===== config.mk =====
export PLATFORM = asap7
export DESIGN_NAME = window_conv_op_flat
export DESIGN_NICKNAME = d
export VERILOG_FILES = /design/src/rtl/window_conv_op_pkg.sv /design/src/rtl/window_conv_op_if.sv /design/src/rtl/window_conv_op_abs_clamp.sv /design/src/rtl/window_conv_op.sv /design/src/flat_wrapper.sv
export SDC_FILE = /design/constraint.sdc
export NUM_CORES = 2
export LEC_CHECK = 0
export BUFFER_PORTS_ARGS = -buffer_cell BUFx2_ASAP7_75t_R
export CAP_MARGIN = 10
export CORE_MARGIN = 2
export CORE_UTILIZATION = 45
export CORNER = TC
export CTS_BUF_LIST = BUFx16f_ASAP7_75t_R
export DETAILED_ROUTE_END_ITERATION = 16
export PLACE_DENSITY = 0.65
export SYNTH_ARGS = -nofsm -noshare
export SYNTH_HDL_FRONTEND = slang
export SYNTH_SLANG_ARGS = --single-unit

===== constraint.sdc =====
# times in ps, capacitances in fF
create_clock -name clk -period 950 [get_ports clk]
set_input_delay 47.5 -clock clk [delete_from_list [all_inputs] [get_ports clk]]
set_output_delay 47.5 -clock clk [all_outputs]
set_load 1 [all_outputs]

===== src/rtl/window_conv_op_pkg.sv =====
`default_nettype none
// ============================================================================
// Module      : window_conv_pkg
// Description : Shared constants for the window convolution stage. It holds
//               the tag codes, the control-word bit positions and the helper
//               that sizes the accumulator.
// Revision    : 1.0 - initial parametrised release
// ============================================================================
package window_conv_pkg;

    localparam int TAG_WIDTH = 2;

    localparam logic [TAG_WIDTH-1:0] INVALID_TAG  = 2'd0;
    localparam logic [TAG_WIDTH-1:0] DATA_TAG0    = 2'd1;
    localparam logic [TAG_WIDTH-1:0] DATA_TAG1    = 2'd2;
    localparam logic [TAG_WIDTH-1:0] DATA_END_TAG = 2'd3;

    // Control word layout, written at config address N
    localparam int ABS_BIT   = 4;
    localparam int SHIFT_LSB = 0;
    localparam int SHIFT_W   = 4;

    // Width that holds the sum of n products of an unsigned pixel and a
    // signed coefficient without overflow.
    function automatic int sum_width(input int pix, input int coef, input int n);
        return pix + coef + 1 + $clog2(n);
    endfunction

endpackage
`default_nettype wire


===== src/rtl/window_conv_op_if.sv =====
`default_nettype none
// ============================================================================
// Module      : window_conv_op_if
// Description : Bundles the window input, the configuration port and the
//               tagged pixel output of window_conv_op.
//   reflesh     : pipeline flush
//   data_bus    : N tagged pixels, element (y,x) at index y*OPE_WIDTH+x
//   cfg_we/addr/data/commit : shadow write and commit request
//   cfg_pending : a commit is waiting for a frame boundary
//   out         : {tag, pixel}
// Revision    : 1.0 - initial parametrised release
// ============================================================================
interface window_conv_op_if
    import window_conv_pkg::*;
#(
    parameter int OPE_WIDTH  = 3,
    parameter int PIX_WIDTH  = 8,
    parameter int COEF_WIDTH = 8
);
    localparam int N          = OPE_WIDTH * OPE_WIDTH;
    localparam int DATA_WIDTH = PIX_WIDTH + TAG_WIDTH;
    localparam int ADDR_WIDTH = $clog2(N + 1);

    logic                    reflesh;
    logic [DATA_WIDTH*N-1:0] data_bus;
    logic                    cfg_we;
    logic [ADDR_WIDTH-1:0]   cfg_addr;
    logic [COEF_WIDTH-1:0]   cfg_data;
    logic                    cfg_commit;
    logic                    cfg_pending;
    logic [DATA_WIDTH-1:0]   out;

    modport master (
        output reflesh, data_bus, cfg_we, cfg_addr, cfg_data, cfg_commit,
        input  cfg_pending, out
    );

    modport slave (
        input  reflesh, data_bus, cfg_we, cfg_addr, cfg_data, cfg_commit,
        output cfg_pending, out
    );

endinterface
`default_nettype wire


===== src/rtl/window_conv_op_abs_clamp.sv =====
`default_nettype none
// ============================================================================
// Module      : abs_clamp
// Description : Combinational output conditioning. A negative input is either
//               mirrored (i_abs_en) or forced to zero, and the result is then
//               saturated to the OUT_W-bit unsigned range.
//   i_din    : signed value, IN_W bits (IN_W > OUT_W)
//   i_abs_en : take the magnitude instead of clamping negatives
//   o_dout   : unsigned saturated result
// Revision    : 1.0 - initial release
// ============================================================================
module abs_clamp #(
    parameter int IN_W  = 21,
    parameter int OUT_W = 8
) (
    input  logic signed [IN_W-1:0] i_din,
    input  logic                   i_abs_en,
    output logic [OUT_W-1:0]       o_dout
);
    // One extra bit so that negating the most negative input cannot wrap
    logic signed [IN_W:0] w_ext;
    logic signed [IN_W:0] w_mag;

    always_comb begin
        w_ext = {i_din[IN_W-1], i_din};
        w_mag = w_ext;
        if (i_din[IN_W-1]) begin
            w_mag = i_abs_en ? -w_ext : '0;
        end
        // w_mag is non-negative here, so any high bit means overflow
        o_dout = (|w_mag[IN_W:OUT_W]) ? '1 : w_mag[OUT_W-1:0];
    end

endmodule
`default_nettype wire


===== src/rtl/window_conv_op.sv =====
`default_nettype none
// ============================================================================
// Module      : window_conv_op
// Description : Three-stage signed convolution over a tagged window. Stage 1
//               registers the products, stage 2 registers the sum and stage 3
//               applies shift, abs/clamp and saturation. The kernel and the
//               control word are double-buffered and swap only on non-data
//               beats.
//   clk, rst : clock and synchronous active-high reset
//   conv_if  : slave side of window_conv_op_if (window, config, out)
// Revision    : 1.0 - initial parametrised release
// ============================================================================
module window_conv_op
    import window_conv_pkg::*;
#(
    parameter int OPE_WIDTH  = 3,
    parameter int PIX_WIDTH  = 8,
    parameter int COEF_WIDTH = 8
) (
    input  logic            clk,
    input  logic            rst,
    window_conv_op_if.slave conv_if
);
    localparam int c_N      = OPE_WIDTH * OPE_WIDTH;
    localparam int c_CTR    = (c_N - 1) / 2;
    localparam int c_DW     = PIX_WIDTH + TAG_WIDTH;
    localparam int c_AW     = $clog2(c_N + 1);
    localparam int c_PROD_W = PIX_WIDTH + COEF_WIDTH + 1;
    localparam int c_SUM_W  = sum_width(PIX_WIDTH, COEF_WIDTH, c_N);

    // ---------------- input decode ----------------
    logic [PIX_WIDTH-1:0] w_pix [c_N];
    logic [TAG_WIDTH-1:0] w_tag_in;
    logic                 w_nondata_in;
    logic                 w_unused_tags;

    always_comb begin
        w_unused_tags = 1'b0;
        for (int i = 0; i < c_N; i++) begin
            w_pix[i]      = conv_if.data_bus[i*c_DW +: PIX_WIDTH];
            // Only the centre tag steers the beat; the others are ignored
            w_unused_tags = w_unused_tags ^ (^conv_if.data_bus[i*c_DW+PIX_WIDTH +: TAG_WIDTH]);
        end
    end

    assign w_tag_in     = conv_if.data_bus[c_CTR*c_DW+PIX_WIDTH +: TAG_WIDTH];
    assign w_nondata_in = (w_tag_in == INVALID_TAG) || (w_tag_in == DATA_END_TAG);

    // ---------------- configuration ----------------
    logic signed [COEF_WIDTH-1:0] r_sh_k  [c_N];
    logic signed [COEF_WIDTH-1:0] r_act_k [c_N];
    logic signed [COEF_WIDTH-1:0] w_nx_k  [c_N];
    logic [SHIFT_W-1:0]           r_sh_shift, r_act_shift, w_nx_shift;
    logic                         r_sh_abs, r_act_abs, w_nx_abs;
    logic                         r_pending;
    logic                         w_copy;

    // Next shadow contents, including this cycle's write, so a write that
    // coincides with the copy lands in the active set too.
    always_comb begin
        w_nx_shift = r_sh_shift;
        w_nx_abs   = r_sh_abs;
        for (int i = 0; i < c_N; i++) begin
            w_nx_k[i] = r_sh_k[i];
            if (conv_if.cfg_we && (conv_if.cfg_addr == c_AW'(i))) begin
                w_nx_k[i] = conv_if.cfg_data;
            end
        end
        if (conv_if.cfg_we && (conv_if.cfg_addr == c_AW'(c_N))) begin
            w_nx_shift = conv_if.cfg_data[SHIFT_LSB +: SHIFT_W];
            w_nx_abs   = conv_if.cfg_data[ABS_BIT];
        end
    end

    assign w_copy = (r_pending || conv_if.cfg_commit) && w_nondata_in;

    always_ff @(posedge clk) begin
        if (rst) begin
            for (int i = 0; i < c_N; i++) begin
                r_sh_k[i]  <= (i == c_CTR) ? COEF_WIDTH'(1) : '0;
                r_act_k[i] <= (i == c_CTR) ? COEF_WIDTH'(1) : '0;
            end
            r_sh_shift  <= '0;
            r_act_shift <= '0;
            r_sh_abs    <= 1'b0;
            r_act_abs   <= 1'b0;
            r_pending   <= 1'b0;
        end else begin
            r_sh_k     <= w_nx_k;
            r_sh_shift <= w_nx_shift;
            r_sh_abs   <= w_nx_abs;
            if (w_copy) begin
                r_act_k     <= w_nx_k;
                r_act_shift <= w_nx_shift;
                r_act_abs   <= w_nx_abs;
            end
            r_pending <= w_copy ? 1'b0 : (conv_if.cfg_commit ? 1'b1 : r_pending);
        end
    end

    assign conv_if.cfg_pending = r_pending;

    // ---------------- datapath ----------------
    logic signed [c_PROD_W-1:0] w_prod [c_N];
    logic signed [c_PROD_W-1:0] r_prod [c_N];
    logic [TAG_WIDTH-1:0]       r_tag1, r_tag2;
    logic                       r_vld1, r_vld2;
    logic [SHIFT_W-1:0]         r_shift1, r_shift2;
    logic                       r_abs1, r_abs2;
    logic signed [c_SUM_W-1:0]  r_sum;
    logic signed [c_SUM_W-1:0]  w_sum;
    logic signed [c_SUM_W-1:0]  w_shifted;
    logic [PIX_WIDTH-1:0]       w_clamped;
    logic [PIX_WIDTH-1:0]       w_pix_out;
    logic [c_DW-1:0]            r_out;

    always_comb begin
        for (int i = 0; i < c_N; i++) begin
            w_prod[i] = $signed({{(c_PROD_W-PIX_WIDTH){1'b0}}, w_pix[i]}) *
                        $signed({{(c_PROD_W-COEF_WIDTH){r_act_k[i][COEF_WIDTH-1]}}, r_act_k[i]});
        end
    end

    // Running sum of sign-extended products, one adder per window element
    for (genvar gi = 0; gi < c_N; gi++) begin : g_tree
        logic signed [c_SUM_W-1:0] w_part;
        if (gi == 0) begin : g_first
            assign w_part = $signed({{(c_SUM_W-c_PROD_W){r_prod[gi][c_PROD_W-1]}}, r_prod[gi]});
        end else begin : g_next
            assign w_part = g_tree[gi-1].w_part +
                            $signed({{(c_SUM_W-c_PROD_W){r_prod[gi][c_PROD_W-1]}}, r_prod[gi]});
        end
    end

    assign w_sum     = g_tree[c_N-1].w_part;
    assign w_shifted = r_sum >>> r_shift2;

    abs_clamp #(
        .IN_W  (c_SUM_W),
        .OUT_W (PIX_WIDTH)
    ) u_abs_clamp (
        .i_din    (w_shifted),
        .i_abs_en (r_abs2),
        .o_dout   (w_clamped)
    );

    assign w_pix_out = ((r_tag2 == DATA_TAG0) || (r_tag2 == DATA_TAG1)) ? w_clamped : '1;

    // r_vld* mark real beats, so the bubbles left by reset/flush emit 0
    // instead of looking like INVALID_TAG beats.
    always_ff @(posedge clk) begin
        if (rst || conv_if.reflesh) begin
            for (int i = 0; i < c_N; i++) begin
                r_prod[i] <= '0;
            end
            r_tag1   <= INVALID_TAG;
            r_tag2   <= INVALID_TAG;
            r_vld1   <= 1'b0;
            r_vld2   <= 1'b0;
            r_shift1 <= '0;
            r_shift2 <= '0;
            r_abs1   <= 1'b0;
            r_abs2   <= 1'b0;
            r_sum    <= '0;
            r_out    <= '0;
        end else begin
            r_prod   <= w_prod;
            r_tag1   <= w_tag_in;
            r_vld1   <= 1'b1;
            r_shift1 <= r_act_shift;
            r_abs1   <= r_act_abs;
            r_sum    <= w_sum;
            r_tag2   <= r_tag1;
            r_vld2   <= r_vld1;
            r_shift2 <= r_shift1;
            r_abs2   <= r_abs1;
            r_out    <= r_vld2 ? {r_tag2, w_pix_out} : '0;
        end
    end

    assign conv_if.out = r_out;

endmodule
`default_nettype wire


===== src/flat_wrapper.sv =====
// flat-port wrapper written by rule: the top's interface ports become plain ports
module window_conv_op_flat import window_conv_pkg::*;
#(
    parameter int OPE_WIDTH  = 3,
    parameter int PIX_WIDTH  = 8,
    parameter int COEF_WIDTH = 8
)
  (clk, rst, conv_if_reflesh, conv_if_data_bus, conv_if_cfg_we, conv_if_cfg_addr, conv_if_cfg_data, conv_if_cfg_commit, conv_if_cfg_pending, conv_if_out);
  window_conv_op_if #(.OPE_WIDTH(OPE_WIDTH), .PIX_WIDTH(PIX_WIDTH), .COEF_WIDTH(COEF_WIDTH)) conv_if_i ();
  input  logic clk;
  input  logic rst;
  input wire logic [$bits(conv_if_i.reflesh)-1:0] conv_if_reflesh;
  input wire logic [$bits(conv_if_i.data_bus)-1:0] conv_if_data_bus;
  input wire logic [$bits(conv_if_i.cfg_we)-1:0] conv_if_cfg_we;
  input wire logic [$bits(conv_if_i.cfg_addr)-1:0] conv_if_cfg_addr;
  input wire logic [$bits(conv_if_i.cfg_data)-1:0] conv_if_cfg_data;
  input wire logic [$bits(conv_if_i.cfg_commit)-1:0] conv_if_cfg_commit;
  output wire logic [$bits(conv_if_i.cfg_pending)-1:0] conv_if_cfg_pending;
  output wire logic [$bits(conv_if_i.out)-1:0] conv_if_out;
  assign conv_if_i.reflesh = conv_if_reflesh;
  assign conv_if_i.data_bus = conv_if_data_bus;
  assign conv_if_i.cfg_we = conv_if_cfg_we;
  assign conv_if_i.cfg_addr = conv_if_cfg_addr;
  assign conv_if_i.cfg_data = conv_if_cfg_data;
  assign conv_if_i.cfg_commit = conv_if_cfg_commit;
  assign conv_if_cfg_pending = conv_if_i.cfg_pending;
  assign conv_if_out = conv_if_i.out;
  window_conv_op #(.OPE_WIDTH(OPE_WIDTH), .PIX_WIDTH(PIX_WIDTH), .COEF_WIDTH(COEF_WIDTH)) u_core (.clk(clk), .rst(rst), .conv_if(conv_if_i));
endmodule

==> impl_metrics.json <==
{
  "finalMaxSlewViolations": 0,
  "numPortBuffers": 101,
  "cts_tree": "built",
  "drive_gt1_share_pct": 37.4,
  "worstMarginPinSlew_ps": 310,
  "finalPower_mw": 2.10,
  "fin_cells": 4404,
  "reg2regPathDepth": 28,
  "crit_path_frequent_cell": "FAx1",
  "power_frac_seq_pct": 25.0,
  "pwr-share-comb_pct": 58.9,
  "syn_area_um2": 492,
  "core_area_um2": 1080,
  "critPathBufInv": 3,
  "crit_path_top_delay_cell": "FAx1",
  "hold_depth": 2,
  "synthToLayoutAreaGrowth_pct": 4.07,
  "internal_power_mw": 1.28,
  "wl_per_cell_um": 2.20,
  "criticalPathCategory": "reg -> reg",
  "layout_setup_ws_ps": -67.4,
  "avgSynthCellArea_um2": 0.121,
  "antenna_cells": 0,
  "cp_max_fo": 3,
  "dpl.hpwl_um": 7830,
  "cap_violations": 0,
  "async_flop_share_pct": 0,
  "hold_path_startpoint": "conv_if_data_bus[60]",
  "antenna_left": 0,
  "utilization_pct": 47.5,
  "htreeDepth": 1,
  "period_share_pct": 107,
  "final_cell_mix": "760 x INVx1, 488 x AND2x2, 459 x FAx1",
  "finalSetupViolations": 3,
  "syn_nets": 4614,
  "grt_first_pass_wirelength_um": 15400,
  "fmax_mhz": 983,
  "p_leak_nw": 463,
  "worstHoldPathType": "in -> reg",
  "peakVddDrop_v": 0.00354,
  "clkSinkCount": 350,
  "cp_data_required_time_ps": 1019,
  "ys.flop_type": "DFFHQNx1",
  "dieWidth_um": 37.1,
  "clk_pin_slew_worst_paths_ps": 18,
  "ys_ff_latch": 350,
  "p_clk_share_pct": 16.1,
  "synth-seq-area-share_pct": 20.8,
  "vias": 31007,
  "drt-initial-drc-count": 805,
  "grt_use_total_pct": 8.44,
  "vias_per_cell": 7.04,
  "cts_buffer_depth": 3,
  "critical_path_depth": 28,
  "grt_pass1_vias": 28997,
  "grt-ovfl-total": 0,
  "drc": 0,
  "boundaryPins": 118,
  "final_common_cell": "INVx1",
  "grt_max_degree": 89,
  "initial_core_util_pct": 45.6,
  "final_area_um2": 512,
  "place_congestion": 0.587,
  "postSynthCellCount": 4048,
  "rsz0062_at_grt": "true",
  "row_count": 121,
  "power_density_nw_per_um2": 4100,
  "ys_types": 38,
  "wl_um": 9670,
  "violations": "setup timing",
  "status": "finished, violations left",
  "die-area_um2": 1370,
  "clk_latency_ps": 79,
  "slew_headroom_pct": 3.02,
  "critPathTopFamily": "adder cells",
  "whs_ps": 7.70,
  "rr_startpoint": "u_core.r_prod[103]",
  "p_switching_mw": 0.823,
  "switching_share_pct": 39.2,
  "end_kind": "flop",
  "finalHoldViolCount": 0,
  "numCtsBuffers": 21,
  "cp.arrival_ps": 1087,
  "fp.dieH_um": 37.1,
  "post_dp_cell_area_um2": 502,
  "period_needed_ps": 1017,
  "dr.pass1.iters": 6,
  "final.setup_skew_ps": 9.51,
  "startpoint_type": "flop",
  "yosys_warnings": 1,
  "nNetsFinal": 4652,
  "cts-root-buf": "BUFx16f",
  "place_inst": 4357,
  "cp-startpoint": "u_core.r_prod[103]",
  "max_stage_delay_ps": 74
}
timing repair:
item,in CTS,in global routing
pin swaps,7,8
hold buffers,7,0
setup buffers,3,2
hold endpoints to repair,7,0
endpoints found under the setup margin,6,7
resized for setup,1,5
metrics by stage:
step / TNS [ps] / setup WS (ps)
floorplan: -244 / -106
global placement: -225 / -82.0
detailed placement: -289 / -94.5
CTS: -196 / -73.3
global route: -336 / -103
finish: -161 / -67.4
cell type report:
| class | count | area (µm²) |
|---|---|---|
| sequential | 350 | 102 |
| clock inverter | 16 | 1.63 |
| multi-input combinational | 2757 | 343 |
| inverter | 763 | 33.5 |
| clock buffer | 22 | 7.06 |
| fill | 5612 | 566 |
| tap | 303 | 8.84 |
| timing repair buffer | 193 | 15.7 |
worst paths after layout:
check	end	slack [ps]
min reg2reg	u_core.r_shift2[3]	44
min	u_core.r_prod[34]	8
max	u_core.r_sum[20]	-67
max reg2reg	u_core.r_sum[20]	-67
synthesized netlist by cell type (6+ instances only):
master | count | area, µm²
OA22x2 | 8 | 1.17
OAI21x1 | 20 | 2.33
AND3x1 | 142 | 12.4
AO221x1 | 9 | 1.31
AND4x1 | 19 | 1.94
NAND3x1 | 7 | 1.12
NOR3x1 | 10 | 1.60
DFFHQNx1 | 350 | 102
OA21x2 | 110 | 11.2
MAJx2 | 101 | 13.3
OAI22x1 | 6 | 0.875
OR3x1 | 56 | 4.90
FAx1 | 459 | 93.7
BUFx2 | 172 | 12.5
XNOR2x2 | 269 | 43.1
OA211x2 | 145 | 16.9
INVx1 | 762 | 33.3
AOI211x1 | 55 | 9.62
AND2x2 | 488 | 42.7
NAND2x1 | 227 | 19.9
AOI21x1 | 63 | 7.35
AO21x1 | 120 | 10.5
NOR2x1 | 240 | 21.0
OR4x1 | 9 | 0.919
XOR2x2 | 87 | 14.0
OR2x2 | 82 | 7.17
AO22x1 | 8 | 1.05
cells by family after synthesis:
logic type / synth area share (%)
AOI/OAI and AO/OA: 13.1
xor gates and xnor gates: 11.6
adders and majority gates: 21.8
buffers and inverters: 9.51
DFF: 20.8
and+or+nand+nor: 23.2
state kept, by name, summed over array words and instances (netlist names):
| signal | cells |
|---|---|
| u_core.r_tag2 | 2 |
| u_core.r_shift2 | 4 |
| u_core.conv_if.out | 10 |
| u_core.r_sh_abs | 1 |
| u_core.r_vld2 | 1 |
| u_core.r_sh_shift | 4 |
| u_core.r_prod | 132 |
| u_core.r_abs2 | 1 |
| u_core.r_vld1 | 1 |
| u_core.r_act_shift | 4 |
| u_core.r_act_abs | 1 |
| u_core.r_sum | 21 |
| u_core.conv_if.cfg_pending | 1 |
| u_core.r_shift1 | 4 |
| u_core.r_act_k | 72 |
| u_core.r_tag1 | 2 |
| u_core.g_tree.w_part | 16 |
| u_core.r_abs1 | 1 |
| u_core.r_sh_k | 72 |
power groups by stage:
stage	clock network, mW	logic, mW	registers (mW)
after global placement	0	1.23	0.542
final	0.337	1.24	0.525
after CTS	0.339	1.24	0.527
after global routing	0.353	1.30	0.527
after detailed placement	0	1.24	0.541
after floorplan	0	1.04	0.532
per-layer routing:
layer | global-route usage, % | wire length [µm] | vias to the layer above
M1 | - | - | 11584
M2 | 20.4 | 3750 | 18082
M3 | 17.6 | 4930 | 1215
M4 | 1.30 | 685 | 124
M5 | 1.63 | 300 | 2
M6 | 0 | 0 | 0
M7 | 0 | 0 | -
(Power assumes the default switching activity.)
